## config.mk

```make
export PLATFORM = asap7
export DESIGN_NAME = keypad_scanner
export DESIGN_NICKNAME = d
export VERILOG_FILES = /design/src/rtl/keypad_scanner_pkg.sv /design/src/rtl/keypad_debounce.sv /design/src/rtl/keypad_scanner.sv
export SDC_FILE = /design/constraint.sdc
export NUM_CORES = 1
export LEC_CHECK = 0
export ABC_AREA = 1
export BUFFER_PORTS_ARGS = -buffer_cell BUFx2_ASAP7_75t_R
export CAP_MARGIN = 20
export CORE_MARGIN = 1.2
export CORE_UTILIZATION = 50
export CORNER = BC
export CTS_BUF_LIST = BUFx4_ASAP7_75t_R
export CTS_CLUSTER_DIAMETER = 15
export DETAILED_ROUTE_END_ITERATION = 6
export GPL_ROUTABILITY_DRIVEN = 0
export MAX_ROUTING_LAYER = M5
export PLACE_DENSITY = 0.69
export SLEW_MARGIN = 10
export SYNTH_ARGS = -nofsm -noshare
export SYNTH_HDL_FRONTEND = slang
export SYNTH_SLANG_ARGS = --single-unit
```

## constraint.sdc

```tcl
# times in ps, capacitances in fF
create_clock -name clk -period 1151 [get_ports clk]
set_input_delay 345.3 -clock clk [delete_from_list [all_inputs] [get_ports clk]]
set_output_delay 345.3 -clock clk [all_outputs]
set_load 0.5 [all_outputs]
```

## src/rtl/keypad_scanner_pkg.sv

```systemverilog
// Shared keypad definitions: key codes, FSM/frame encodings and the (row,col) to code map.
// Used by keypad_scanner, keypad_debounce and the downstream control FSM.
package keypad_scanner_pkg;

    localparam int unsigned ROWS   = 4;
    localparam int unsigned COLS   = 3;
    localparam int unsigned CODE_W = 4;
    localparam int unsigned CNT_W  = 4;

    localparam logic [CODE_W-1:0] KEY_0      = 4'd0;
    localparam logic [CODE_W-1:0] KEY_1      = 4'd1;
    localparam logic [CODE_W-1:0] KEY_2      = 4'd2;
    localparam logic [CODE_W-1:0] KEY_3      = 4'd3;
    localparam logic [CODE_W-1:0] KEY_4      = 4'd4;
    localparam logic [CODE_W-1:0] KEY_5      = 4'd5;
    localparam logic [CODE_W-1:0] KEY_6      = 4'd6;
    localparam logic [CODE_W-1:0] KEY_7      = 4'd7;
    localparam logic [CODE_W-1:0] KEY_8      = 4'd8;
    localparam logic [CODE_W-1:0] KEY_9      = 4'd9;
    localparam logic [CODE_W-1:0] KEY_START  = 4'd10;
    localparam logic [CODE_W-1:0] KEY_CANCEL = 4'd11;

    typedef enum logic [1:0] {
        ST_IDLE     = 2'd0,
        ST_DEBOUNCE = 2'd1,
        ST_PRESSED  = 2'd2
    } kp_state_e;

    typedef enum logic [1:0] {
        FR_NONE   = 2'd0,
        FR_SINGLE = 2'd1,
        FR_MULTI  = 2'd2
    } frame_kind_e;

    typedef struct packed {
        frame_kind_e         kind;
        logic [CODE_W-1:0]   code;
    } frame_t;

    // Rows 0..2 carry the digits 1..9; row 3 is '*', '0', '#'.
    function automatic logic [CODE_W-1:0] key_map(input logic [1:0] row, input logic [1:0] col);
        logic [CODE_W-1:0] code;
        if (row == 2'd3) begin
            case (col)
                2'd0:    code = KEY_START;
                2'd1:    code = KEY_0;
                default: code = KEY_CANCEL;
            endcase
        end else begin
            code = CODE_W'(32'(row) * 32'd3 + 32'(col) + 32'd1);
        end
        return code;
    endfunction

endpackage

```

## src/rtl/keypad_debounce.sv

```systemverilog
// Frame-level debounce FSM: accepts a single stable key, waits for full release.
// Build macro KEYPAD_AUTOREPEAT_EN enables repeat pulses while the key stays held.
module keypad_debounce
    import keypad_scanner_pkg::*;
#(
    parameter int unsigned DEBOUNCE_CNT  = 4,
    parameter int unsigned REPEAT_FRAMES = 50
) (
    input  logic              clk,
    input  logic              rst_n,
    input  logic              frame_valid,
    input  frame_t            frame,
    output logic [CODE_W-1:0] key_code,
    output logic              key_valid,
    output logic              key_held
);

    kp_state_e         state, state_d;
    logic [CODE_W-1:0] cand, cand_d;
    logic [CNT_W-1:0]  cnt, cnt_d;
    logic [CNT_W-1:0]  rel, rel_d;
    logic              accept_c, release_c, repeat_c;
    logic [CODE_W-1:0] key_code_d;
    logic              key_valid_d, key_held_d;
    logic              single_c;

    assign single_c = (frame.kind == FR_SINGLE);

`ifdef KEYPAD_AUTOREPEAT_EN
    localparam int unsigned RPT_W = (REPEAT_FRAMES > 1) ? $clog2(REPEAT_FRAMES + 1) : 1;
    logic [RPT_W-1:0] rpt, rpt_d;
`else
    logic unused_repeat;
    assign unused_repeat = ^32'(REPEAT_FRAMES);
`endif

    // State, counter and registered-output update.
    always_ff @(posedge clk or negedge rst_n) begin
        if (!rst_n) begin
            state     <= ST_IDLE;
            cand      <= '0;
            cnt       <= '0;
            rel       <= '0;
            key_code  <= '0;
            key_valid <= 1'b0;
            key_held  <= 1'b0;
`ifdef KEYPAD_AUTOREPEAT_EN
            rpt       <= '0;
`endif
        end else begin
            state     <= state_d;
            cand      <= cand_d;
            cnt       <= cnt_d;
            rel       <= rel_d;
            key_code  <= key_code_d;
            key_valid <= key_valid_d;
            key_held  <= key_held_d;
`ifdef KEYPAD_AUTOREPEAT_EN
            rpt       <= rpt_d;
`endif
        end
    end

    // Next-state: only acts on the frame evaluation strobe.
    always_comb begin
        state_d   = state;
        cand_d    = cand;
        cnt_d     = cnt;
        rel_d     = rel;
        accept_c  = 1'b0;
        release_c = 1'b0;
        repeat_c  = 1'b0;
`ifdef KEYPAD_AUTOREPEAT_EN
        rpt_d     = rpt;
`endif
        if (frame_valid) begin
            case (state)
                ST_IDLE: begin
                    if (single_c) begin
                        cand_d = frame.code;
                        if (DEBOUNCE_CNT <= 1) begin
                            accept_c = 1'b1;
                            state_d  = ST_PRESSED;
                            cnt_d    = '0;
                            rel_d    = '0;
                        end else begin
                            cnt_d   = CNT_W'(1);
                            state_d = ST_DEBOUNCE;
                        end
                    end
                end
                ST_DEBOUNCE: begin
                    if (single_c && (frame.code == cand)) begin
                        if ((cnt + CNT_W'(1)) == CNT_W'(DEBOUNCE_CNT)) begin
                            accept_c = 1'b1;
                            state_d  = ST_PRESSED;
                            cnt_d    = '0;
                            rel_d    = '0;
                        end else begin
                            cnt_d = cnt + CNT_W'(1);
                        end
                    end else begin
                        state_d = ST_IDLE;
                        cnt_d   = '0;
                    end
                end
                ST_PRESSED: begin
                    if (frame.kind == FR_NONE) begin
                        if ((rel + CNT_W'(1)) == CNT_W'(DEBOUNCE_CNT)) begin
                            release_c = 1'b1;
                            state_d   = ST_IDLE;
                            rel_d     = '0;
                        end else begin
                            rel_d = rel + CNT_W'(1);
                        end
                    end else begin
                        rel_d = '0;
                    end
`ifdef KEYPAD_AUTOREPEAT_EN
                    if (single_c && (frame.code == cand)) begin
                        if ((rpt + RPT_W'(1)) == RPT_W'(REPEAT_FRAMES)) begin
                            repeat_c = 1'b1;
                            rpt_d    = '0;
                        end else begin
                            rpt_d = rpt + RPT_W'(1);
                        end
                    end else begin
                        rpt_d = '0;
                    end
`endif
                end
                default: begin
                    state_d = ST_IDLE;
                    cnt_d   = '0;
                    rel_d   = '0;
                end
            endcase
`ifdef KEYPAD_AUTOREPEAT_EN
            if (accept_c) begin
                rpt_d = '0;
            end
`endif
        end
    end

    // Output next values; key_valid is a one-cycle pulse after the evaluation edge.
    always_comb begin
        key_code_d  = key_code;
        key_valid_d = 1'b0;
        key_held_d  = key_held;
        if (accept_c) begin
            key_code_d  = cand_d;
            key_valid_d = 1'b1;
            key_held_d  = 1'b1;
        end
        if (repeat_c) begin
            key_valid_d = 1'b1;
        end
        if (release_c) begin
            key_held_d = 1'b0;
        end
    end

endmodule

```

## src/rtl/keypad_scanner.sv

```systemverilog
// 4x3 matrix keypad scanner: column drive, row synchronizer, frame classification.
// Build macro KEYPAD_AUTOREPEAT_EN adds held-key repeat pulses in keypad_debounce.
module keypad_scanner
    import keypad_scanner_pkg::*;
#(
    parameter int unsigned SCAN_DIV      = 1000,
    parameter int unsigned DEBOUNCE_CNT  = 4,
    parameter int unsigned REPEAT_FRAMES = 50
) (
    input  logic                clk,
    input  logic                rst_n,
    input  logic [ROWS-1:0]     row_in,
    output logic [COLS-1:0]     col_out,
    output logic [CODE_W-1:0]   key_code,
    output logic                key_valid,
    output logic                key_held
);

    localparam int unsigned DIV_W = (SCAN_DIV > 1) ? $clog2(SCAN_DIV) : 1;

    logic [DIV_W-1:0]           div_cnt;
    logic [1:0]                 col_idx;
    logic [ROWS-1:0]            row_meta, row_sync;
    logic [ROWS-1:0]            samp0, samp1;
    logic                       col_last_c;
    logic                       frame_valid_c;
    logic [COLS-1:0][ROWS-1:0]  frame_rows_c;
    logic [3:0]                 hits_c;
    frame_t                     frame_c;

    // Two-flop synchronizer; idle rows read high.
    always_ff @(posedge clk or negedge rst_n) begin
        if (!rst_n) begin
            row_meta <= '1;
            row_sync <= '1;
        end else begin
            row_meta <= row_in;
            row_sync <= row_meta;
        end
    end

    assign col_last_c    = (div_cnt == DIV_W'(SCAN_DIV - 1));
    assign frame_valid_c = col_last_c && (col_idx == 2'd2);

    // Divider and column walk; rows are captured on the last count of each column.
    always_ff @(posedge clk or negedge rst_n) begin
        if (!rst_n) begin
            div_cnt <= '0;
            col_idx <= 2'd0;
            col_out <= 3'b110;
            samp0   <= '1;
            samp1   <= '1;
        end else if (col_last_c) begin
            div_cnt <= '0;
            case (col_idx)
                2'd0: begin
                    samp0   <= row_sync;
                    col_idx <= 2'd1;
                    col_out <= 3'b101;
                end
                2'd1: begin
                    samp1   <= row_sync;
                    col_idx <= 2'd2;
                    col_out <= 3'b011;
                end
                default: begin
                    col_idx <= 2'd0;
                    col_out <= 3'b110;
                end
            endcase
        end else begin
            div_cnt <= div_cnt + DIV_W'(1);
        end
    end

    // Column 2 is not stored: it is classified straight from the live synchronized rows.
    assign frame_rows_c = {row_sync, samp1, samp0};

    always_comb begin
        hits_c       = '0;
        frame_c.code = '0;
        frame_c.kind = FR_NONE;
        for (int c = 0; c < COLS; c++) begin
            for (int r = 0; r < ROWS; r++) begin
                if (!frame_rows_c[c][r]) begin
                    hits_c       = hits_c + 4'd1;
                    frame_c.code = key_map(2'(r), 2'(c));
                end
            end
        end
        if (hits_c == 4'd1) begin
            frame_c.kind = FR_SINGLE;
        end else if (hits_c != 4'd0) begin
            frame_c.kind = FR_MULTI;
        end
    end

    keypad_debounce #(
        .DEBOUNCE_CNT  (DEBOUNCE_CNT),
        .REPEAT_FRAMES (REPEAT_FRAMES)
    ) u_debounce (
        .clk         (clk),
        .rst_n       (rst_n),
        .frame_valid (frame_valid_c),
        .frame       (frame_c),
        .key_code    (key_code),
        .key_valid   (key_valid),
        .key_held    (key_held)
    );

endmodule

```

# Word-level counts from Yosys, hierarchy flattened
# Cells that the tools add are included.
# Widths: inputs -> output; s select.
dict set report word_totals {
  rom_bits 0
  output_inout_bits 9
  mem_bits_rw 0
  latch_bits 0
  elab_cells 115
  inputBits 6
  mem_count 0
  regBits 51
}
dict set report classes {
  order_cmp 0
  div 0
  reduce_logical 12
  add_sub_neg 14
  n_shift 0
  n_mul 0
  muxes 57
  n_eq_ne 16
  bitwise 2
}
# cell n
set ops {}
lappend ops {{$mux 4} 30}
lappend ops {{$add 4x1->4 const B} 12}
lappend ops {{$pmux 4 s3} 2}
lappend ops {{$mux 2} 8}
lappend ops {{$mux 1} 12}
lappend ops {{$add 10x1->10 const B} 1}
lappend ops {{$eq 10x10->1 const B} 1}
lappend ops {{$mux 10} 1}
lappend ops {{$ne 2x1->1 const B} 5}
lappend ops {{$eq 4x3->1 const B} 2}
lappend ops {{$eq 2x1->1 const B} 3}
lappend ops {{$logic_not 2->1} 3}
lappend ops {{$pmux 2 s3} 1}
lappend ops {{$pmux 3 s2} 1}
lappend ops {{$reduce_and 5->1} 1}
lappend ops {{$eq 2x2->1 const B} 2}
lappend ops {{$eq 4x1->1 const B} 1}
lappend ops {{$eq 4x4->1} 1}
lappend ops {{$pmux 2 s2} 1}
lappend ops {{$reduce_and 2->1} 2}
lappend ops {{$reduce_and 4->1} 1}
lappend ops {{$reduce_bool 4->1} 1}
lappend ops {{$mux 3} 1}
lappend ops {{$ne 3x3->1 const B} 1}
lappend ops {{other kinds (5)} 7}

# Longest topological paths before layout
# Gate-level depths: netlist (run 1).
dict set report logic_depth {
  word_depth 33
  depth_mapped 18
  depth_no_buf 18
}

# Hierarchy
# Synthesis (run 1) repeated with hierarchy kept, for this count alone.
dict set report unflattened {
  hier_cells 417
  hier_area_um2 54.733
}
# module cells_each n_inst area_per_inst_um2 seq_area_each_um2
set modules_own_cells {}
lappend modules_own_cells {keypad_scanner 262 1 33.753 11.751}
lappend modules_own_cells {keypad_debounce 155 1 20.981 7.582}

# Least setup slack after synthesis (run 1)
# Ideal clock, no wire load.
dict set report synth_path {
  path_kind {register to register}
  start {register samp0[0]}
  end {register u_debounce.rel[0]}
  path_stages_with_launch 18
  period_less_slack_ps 492.1
  arrival_ps 476.5
  path_buffers 0
  setup_time_ps 15.6
  setup_slack_ps 658.9
  required_ps 1135.4
  cell_sequence {DFFASRHQNx1 XOR2x2 XOR2x2 FAx1 XOR2x1 XOR2x1 XOR2x2 FAx1 XOR2x2 NAND2x1 NAND3x1 AO21x1 NOR2x1 NAND3x2 NOR2x2 OAI21x1 NAND2x1 OAI21x1}
}
dict set report synth_between {
  elab_chain_len 30
  elab_cells_between_ends 46
  classes_between {add/sub (11); eq/ne (4); mux (27); reduce/logical (4)}
}
# element line
set synth_lines {}
lappend synth_lines {{from (decl)} keypad_scanner.sv:24} ;# logic [ROWS-1:0] samp0, samp1;
lappend synth_lines {{from (signal assigned)} keypad_scanner.sv:57} ;# samp0 <= row_sync;
lappend synth_lines {{$mux 1 (*)} keypad_scanner.sv:85} ;# if (!frame_rows_c[c][r]) begin
lappend synth_lines {{$add 1x1->2} keypad_scanner.sv:86} ;# hits_c = hits_c + 4'd1;
lappend synth_lines {{$mux 2} keypad_scanner.sv:85}
lappend synth_lines {{$add 4x1->4} keypad_scanner.sv:86}
lappend synth_lines {{$mux 4} keypad_scanner.sv:85}
lappend synth_lines {{$add 4x1->4} keypad_scanner.sv:86}
lappend synth_lines {{$mux 4} keypad_scanner.sv:85}
lappend synth_lines {{$add 4x1->4} keypad_scanner.sv:86}
lappend synth_lines {{(+14 left out)} --}
lappend synth_lines {{$mux 4} keypad_scanner.sv:85}
lappend synth_lines {{$reduce_bool 4->1} keypad_scanner.sv:93} ;# end else if (hits_c != 4'd0) begin
lappend synth_lines {{$mux 2} keypad_scanner.sv:93}
lappend synth_lines {{$mux 2} keypad_scanner.sv:91} ;# if (hits_c == 4'd1) begin
lappend synth_lines {{$eq 2x1->1} keypad_debounce.sv:27} ;# assign single_c = (frame.kind == FR_SINGLE);
lappend synth_lines {{$logic_and 1x1->1} keypad_debounce.sv:93} ;# if (single_c && (frame.code == cand)) begin
lappend synth_lines {{$ne 2x1->1 (no line)} --}
lappend synth_lines {{$reduce_and 4->1 (no line)} --}
lappend synth_lines {{to (signal assigned)} keypad_debounce.sv:54} ;# rel <= rel_d;
lappend synth_lines {{to (decl)} keypad_debounce.sv:21} ;# logic [CNT_W-1:0] rel, rel_d;
# Every way passes the cells marked *; elsewhere a longest branch is shown, timed or not.
# A chain may end at the register's enable or synchronous reset.

# Final worst setup path (run 1)
dict set report layout_path {
  start {register samp0[0]}
  end {register u_debounce.rel[3]}
}
# The elaborated chain is that of the path after synthesis.

==> results.json, run 1 <==
{
  "status": "completed",
  "grt_pass1_vias": 2934,
  "critPathArrivalTime_ps": 556,
  "overflow": 0,
  "wl_per_cell_um": 1.555,
  "numCtsBuffers": 5,
  "io_buffers": 14,
  "path_buf_inv": 0,
  "final_antenna_net_count": 0,
  "cts_hold_buf": 0,
  "fin_crit_sh_pct": 45.62,
  "critPathMaxFanout": 8,
  "num-fill-cells": 525,
  "maxSlewViolCount": 0,
  "netlist_area_um2": 48.13,
  "design_area_um2": 53.87,
  "fmax_ghz": 1.904,
  "htreeDepth": 2,
  "vias": 3072,
  "ys_ff_latch": 51,
  "routed_wl_um": 782,
  "dpl.hpwl_um": 612.6,
  "num_antenna_cells": 0,
  "synth-async-reset-ratio_pct": 100.0,
  "max_stage_delay_ps": 64,
  "cpMaxStageDelayCell": "FAx1",
  "cts_sinks": 51,
  "die_y_um": 12.21,
  "first_iter_violations": 64,
  "yosys.area.top_type": "DFFASRHQNx1",
  "wl_m2_um": 310,
  "grt_pass1_wl_um": 1345,
  "worst_pin_slew_ps": 193.7,
  "synthTopCellsByArea": "DFFASRHQNx1, NAND2x1, OAI21x1, INVx1, AOI21x1",
  "cp.depth": 17,
  "drive_above_1_share_pct": 14.32,
  "path_cells": "XOR2x2, XOR2x2, FAx1, XOR2x1, XOR2x1, XOR2x2, FAx1, XOR2x2, NAND2x1, NAND3x1, AO21x1, NOR2x1, NAND3x2, NOR2x2, OAI21x1, NAND2x1, OAI21x1",
  "cts_buffer_depth": 2,
  "p_leak_nw": 26.55,
  "ir_worst_vdd_mv": 0.6159,
  "root_buffer": "BUFx4",
  "synth.most_common_cell": "INVx1",
  "r2r_cells": 17,
  "relSlewSlack_pct": 39.47,
  "hp-class": "reg2reg",
  "route.m4.wl_um": 48,
  "r2r-end": "u_debounce.rel[3]$_DFFE_PN0P_",
  "path_class": "reg2reg",
  "multi_input_area_um2": 25.12,
  "grt_max_degree": 52,
  "p_int_mw": 0.05624,
  "power_density_mw_per_mm2": 1600,
  "postCtsSetupRepairBufs": 0,
  "worstPathRequired_ps": 1182,
  "synth_top_area_share_pct": 40.17,
  "finalHoldViolations": 0,
  "placed_cell_area_um2": 53.07,
  "regArea_um2": 19.33,
  "cts_resized": 0,
  "avgSynthCellArea_um2": 0.1322,
  "dr.pass1.iters": 2,
  "r2r-start": "samp0[0]$_DFFE_PN1P_",
  "coreArea_um2": 91.85,
  "vias_per_cell": 6.107,
  "ios": 15,
  "start_util_pct": 52.40,
  "r2r_slack_ps": 626,
  "cp_common_cell": "XOR2x2",
  "power_switching_mw": 0.02992,
  "dieArea_um2": 149.1,
  "clock_latency_ps": 45,
  "area_growth_pct": 11.93,
  "track_usage_pct": 8.784,
  "synth_ff_type": "DFFASRHQNx1",
  "cts_tree": "done",
  "setup_viol": 0,
  "synth.distinct_cells": 28,
  "syn_inst": 364,
  "synth.top_cells.by_count": "INVx1, DFFASRHQNx1, NAND2x1, NOR2x1, OAI21x1",
  "crit_family": "XOR/XNOR gates",
  "cp-startpoint": "samp0[0]$_DFFE_PN1P_",
  "end_kind": "flop",
  "ys_seq_area_share_pct": 40.17,
  "maxCapViolCount": 0,
  "drc_errors": 0,
  "rsz0062_at_grt": "no",
  "tns_ps": 0,
  "finalNetCount": 440,
  "dieWidth_um": 12.21,
  "seq_power_share_pct": 47.1,
  "period_needed_ps": 525.1,
  "clock_power_share_pct": 42.7,
  "ys_warn_count": 1,
  "worstSetupStartpointType": "flop",
  "combPwrFrac_pct": 10.2,
  "rows": 35,
  "endpoint": "u_debounce.rel[3]$_DFFE_PN0P_",
  "sw_frac_of_total_pct": 34.72,
  "clock_skew_ps": 3.843,
  "clk_pin_slew_ps": 24,
  "m3WireLength_um": 408
}
cells by family (layout without fill, tap and decap cells):
| family | Yosys count | in the layout | synth area share [%] |
|---|---|---|---|
| other cells | 1 | 51 | 0.09088 |
| compound gates | 83 | 83 | 18.72 |
| xor+xnor | 20 | 20 | 6.725 |
| flops | 51 | 51 | 40.17 |
| fa+ha+maj | 3 | 3 | 1.121 |
| buf+inv | 79 | 98 | 7.543 |
| simple gates | 127 | 127 | 25.63 |
state kept, by name (all words and copies together), names as in the netlist:
name                  count
row_sync                  4
col_idx                   2
u_debounce.cand           4
u_debounce.rel            4
u_debounce.key_code       4
u_debounce.key_held       1
u_debounce.cnt            4
u_debounce.key_valid      1
samp0                     4
samp1                     4
u_debounce.state          2
col_out                   3
div_cnt                  10
row_meta                  4
cells in the final DEF (no fill, tap or decap), types with 2 or more instances in the layout:
master / synthesis / layout
OA21x2: 6 / 6
AOI21x1: 28 / 28
TIEHIx1: 1 / 51
BUFx2: 1 / 14
AND4x1: 2 / 2
OAI21x1: 29 / 29
AO21x1: 20 / 20
XNOR2x2: 2 / 2
INVx1: 76 / 76
BUFx4: 0 / 6
AND3x1: 18 / 18
XOR2x2: 16 / 16
FAx1: 2 / 2
NAND3x1: 5 / 5
OR4x1: 4 / 4
AND2x2: 11 / 11
NOR2x1: 34 / 34
NOR2x2: 2 / 2
NOR3x1: 5 / 5
XOR2x1: 2 / 2
NAND2x1: 42 / 42
DFFASRHQNx1: 51 / 51
per-stage QoR:
stage | total power [mW] | setup WS (ps) | hold slack, ps | instances | utilization [%]
CTS | 0.08697 | 629.0 | 29.73 | 503 | 58.65
detailed placement | 0.05071 | 633.7 | 31.33 | 495 | 57.78
global placement | 0.05065 | 642.4 | 31.38 | 495 | 57.78
finish | 0.08619 | 625.9 | 28.62 | 503 | 58.65
floorplan | 0.04841 | 658.9 | 30.83 | 414 | -
global route | 0.08901 | 609.9 | 28.70 | 503 | 58.65
power by group through the flow:
| stage | Combinational (mW) | Clock [mW] | Sequential [mW] |
|---|---|---|---|
| after floorplan | 0.00651 | 0 | 0.0419 |
| after global placement | 0.00870 | 0 | 0.0420 |
| after detailed placement | 0.00875 | 0 | 0.0420 |
| after CTS | 0.00876 | 0.0376 | 0.0406 |
| after global routing | 0.00930 | 0.0390 | 0.0407 |
| final | 0.00875 | 0.0368 | 0.0406 |
final cells by class:
class | instances | share of cell area (%)
clock buffers | 6 | 1.137
clock inverters | 2 | 0.3518
inverters | 76 | 6.171
multi-input cells | 233 | 46.63
flip-flops and latches | 51 | 35.89
well taps | 70 | 3.789
tie cells | 51 | 4.141
repair buffers | 14 | 1.894
metal layers:
metal / up-vias / global-route usage [%] / share of wire (%)
M2: 1738 / 15.92 / 40
M4: 15 / 1.384 / 6.1
M1: 1217 / - / -
M3: 102 / 14.06 / 52
M7: - / - / 0
M5: 0 / 1.344 / 1.9
M6: 0 / - / 0
worst min-delay path by stage:
stage / slack [ps] / end / startpoint / depth (start not counted)
after global routing: 29 / row_sync[3]$_DFF_PN1_ / row_meta[3]$_DFF_PN1_ / 1
after global placement: 31 / row_sync[0]$_DFF_PN1_ / row_meta[0]$_DFF_PN1_ / 1
after CTS: 30 / row_sync[3]$_DFF_PN1_ / row_meta[3]$_DFF_PN1_ / 1
after floorplan: 31 / row_sync[0]$_DFF_PN1_ / row_meta[0]$_DFF_PN1_ / 1
final: 29 / row_sync[3]$_DFF_PN1_ / row_meta[3]$_DFF_PN1_ / 1
after detailed placement: 31 / row_sync[0]$_DFF_PN1_ / row_meta[0]$_DFF_PN1_ / 1
No activity file was read; power rests on OpenSTA's default activity.
==> run 2, diff against run 1 <==
- ABC_AREA: 1 -> 0
- PLACE_DENSITY: 0.69 -> 0.71
- clock period: 1151 -> 430 ps (I/O delays scaled with it)
==> run 2 against run 1 <==
Sequential cell count unchanged. Maximum frequency up 22%. Synthesized cell count down 10%. Setup slack worse by 630 ps. Critical path depth down 2. Sequential share of layout area unchanged. Non-clock buffer count up 20. First-iteration DRC count up 34%. Critical path type unchanged. Worst hold slack better by 1.3 ps. Cell area unchanged.
==> results.json, run 2 <==
{
  "wl_per_cell_um": 1.693,
  "maxSlewViolCount": 0,
  "num_antenna_cells": 0,
  "dieArea_um2": 147.8,
  "worst_pin_slew_ps": 146.8,
  "crit_family": "XOR/XNOR gates",
  "yosys.area_share.simple_pct": 24.20,
  "track_usage_pct": 8.838,
  "grt_pass1_vias": 2999,
  "ys_seq_area_share_pct": 40.61,
  "synth.distinct_cells": 48,
  "synth.top_cells.by_count": "DFFASRHQNx1, INVx1, AND3x1, OA21x2, NAND2x1",
  "htreeDepth": 2,
  "clock_latency_ps": 45,
  "rows": 35,
  "finalHoldViolations": 0,
  "instances_no_fill": 473,
  "dieWidth_um": 12.16,
  "fin_crit_sh_pct": 99.99,
  "drive_above_1_share_pct": 31.51,
  "cp.depth": 15,
  "synth-async-reset-ratio_pct": 100.0,
  "fmax_ghz": 2.326,
  "clk_pin_slew_ps": 22,
  "path_cells": "XNOR2x2, XNOR2x2, FAx1, XNOR2x2, XNOR2x1, FAx1, BUFx3, OR2x2, AO221x1, AOI221x1, AND4x2, AND5x2, BUFx6f, AO31x2, OA21x2",
  "die_y_um": 12.16,
  "period_needed_ps": 430.0,
  "overflow": 0,
  "synth-xor-area-share_pct": 6.156,
  "wl_m2_um": 303,
  "pre_cts_ws_ps": -5.701,
  "rsz0062_at_grt": "yes",
  "synth_comb_area_leader": "simple AND/OR/NAND/NOR gates",
  "synth.most_common_cell": "DFFASRHQNx1",
  "cts_sinks": 51,
  "r2r_slack_ps": 0.05,
  "max_stage_delay_ps": 49,
  "m3WireLength_um": 416,
  "first_iter_violations": 86,
  "grt_pass1_wl_um": 1346,
  "cpMaxStageDelayCell": "FAx1",
  "top_register": "div_cnt",
  "setup_slack_ps": 0.04693,
  "r2r-start": "samp0[1]$_DFFE_PN1P_",
  "clock_power_share_pct": 40.4,
  "ios": 15,
  "path_class": "reg2reg",
  "area_growth_pct": 13.17,
  "critPathArrivalTime_ps": 461,
  "dr.pass1.iters": 2,
  "route.m4.wl_um": 70,
  "worstSetupStartpointType": "flop",
  "ir_worst_vdd_mv": 1.888,
  "finalNetCount": 410,
  "largest_reg_flops": 10,
  "ys_ff_latch": 51,
  "cp_common_cell": "XNOR2x2",
  "cts_buffer_depth": 2,
  "grt_max_degree": 37,
  "vias_per_cell": 6.763,
  "setup_viol": 0,
  "coreArea_um2": 91.34,
  "combPwrFrac_pct": 12.2,
  "root_buffer": "BUFx4",
  "critPathMaxFanout": 5,
  "r2r_cells": 15,
  "avgSynthCellArea_um2": 0.1460,
  "end_kind": "flop",
  "yosys.area.top_type": "DFFASRHQNx1",
  "final_antenna_net_count": 0,
  "mostFrequentLayoutCells": "DFFASRHQNx1, TIEHIx1, INVx1, AND3x1",
  "numCtsBuffers": 5,
  "endpoint": "u_debounce.key_code[1]$_DFFE_PN0P_",
  "hp-class": "reg2reg",
  "drc_errors": 0,
  "dpl.hpwl_um": 612.3,
  "syn_inst": 326,
  "cts_tree": "done",
  "min_path_cells": 1,
  "synth_ff_type": "DFFASRHQNx1",
  "cts_hold_buf": 0,
  "status": "completed",
  "routed_wl_um": 801,
  "netlist_area_um2": 47.60,
  "p_int_mw": 0.1542,
  "start_util_pct": 52.12,
  "synth-compound-area-share_pct": 19.33,
  "ys_warn_count": 1,
  "synthTopCellsByArea": "DFFASRHQNx1, XNOR2x2, INVx1, OA21x2, AND3x1",
  "seq_power_share_pct": 47.4,
  "r2r-end": "u_debounce.key_code[1]$_DFFE_PN0P_",
  "worstPathRequired_ps": 461,
  "synth_top_area_share_pct": 40.61,
  "dp.cells": 459,
  "power_switching_mw": 0.07626,
  "power_density_mw_per_mm2": 4278,
  "sw_frac_of_total_pct": 33.09,
  "cp-startpoint": "samp0[1]$_DFFE_PN1P_",
  "clock_skew_ps": 3.963,
  "io_buffers": 14,
  "vias": 3199,
  "p_leak_nw": 28.38,
  "synth_fa_ha_area_share_pct": 1.409,
  "path_buf_inv": 2,
  "maxCapViolCount": 0,
  "relSlewSlack_pct": 54.14
}
## run 2: worst min-delay path by stage
| stage | start | end | slack, ps |
|---|---|---|---|
| after CTS | row_meta[2]$_DFF_PN1_ | row_sync[2]$_DFF_PN1_ | 30 |
| after global placement | row_meta[2]$_DFF_PN1_ | row_sync[2]$_DFF_PN1_ | 31 |
| after floorplan | row_meta[0]$_DFF_PN1_ | row_sync[0]$_DFF_PN1_ | 31 |
| final | row_meta[2]$_DFF_PN1_ | row_sync[2]$_DFF_PN1_ | 30 |
| after detailed placement | row_meta[0]$_DFF_PN1_ | row_sync[0]$_DFF_PN1_ | 31 |
| after global routing | row_meta[2]$_DFF_PN1_ | row_sync[2]$_DFF_PN1_ | 31 |
## run 2: layout make-up
class,count,area (um^2)
Tap cell,70,2.041
Clock buffer,6,0.6124
Multi-Input combinational cell,211,24.51
Clock inverter,2,0.1458
Sequential cell,51,19.33
Fill cell,477,37.47
Timing Repair Buffer,34,2.887
Inverter,48,2.114
Tie cell,51,2.231
## run 2: per-stage QoR
| step | hold WS [ps] | total power [mW] | instance area, um^2 | utilization [%] | TNS, ps |
|---|---|---|---|---|---|
| after floorplan | 30.83 | 0.1317 | 49.97 | - | -264.4 |
| after global placement | 31.24 | 0.1390 | 52.58 | 57.56 | 0 |
| after detailed placement | 31.06 | 0.1394 | 52.58 | 57.56 | -36.36 |
| after CTS | 29.83 | 0.2311 | 53.60 | 58.68 | 0 |
| after global routing | 30.72 | 0.2386 | 53.87 | 58.98 | -136.4 |
| final | 29.92 | 0.2305 | 53.87 | 58.98 | 0 |
## run 2: kinds of logic after synthesis
kind of cell,after synthesis
simple gates,118
compound gates,71
xor+xnor,18
fa+ha+maj,4
other cells,1
buf+inv,63
flops,51
## run 2: timing repair
| action | CTS | global route |
|---|---|---|
| gates resized for setup | 0 | 1 |
| setup buffers | 3 | 3 |
| pin swaps | 0 | 5 |
| setup endpoints to repair | 12 | 15 |
## run 2: power by group through the flow
stage	sequential [mW]	combinational [mW]	clock, mW
6_report	0.109	0.0281	0.0930
5_1_grt	0.110	0.0297	0.0993
4_1_cts	0.109	0.0273	0.0943
3_5_place_dp	0.113	0.0265	0
3_3_place_gp	0.113	0.0261	0
2_1_floorplan	0.112	0.0200	0
## run 2: metal layers
metal,global-route usage [%],share of wire (%)
M2,15.44,38
M6,-,0
M5,1.213,1.2
M4,1.659,8.7
M7,-,0
M3,14.53,52
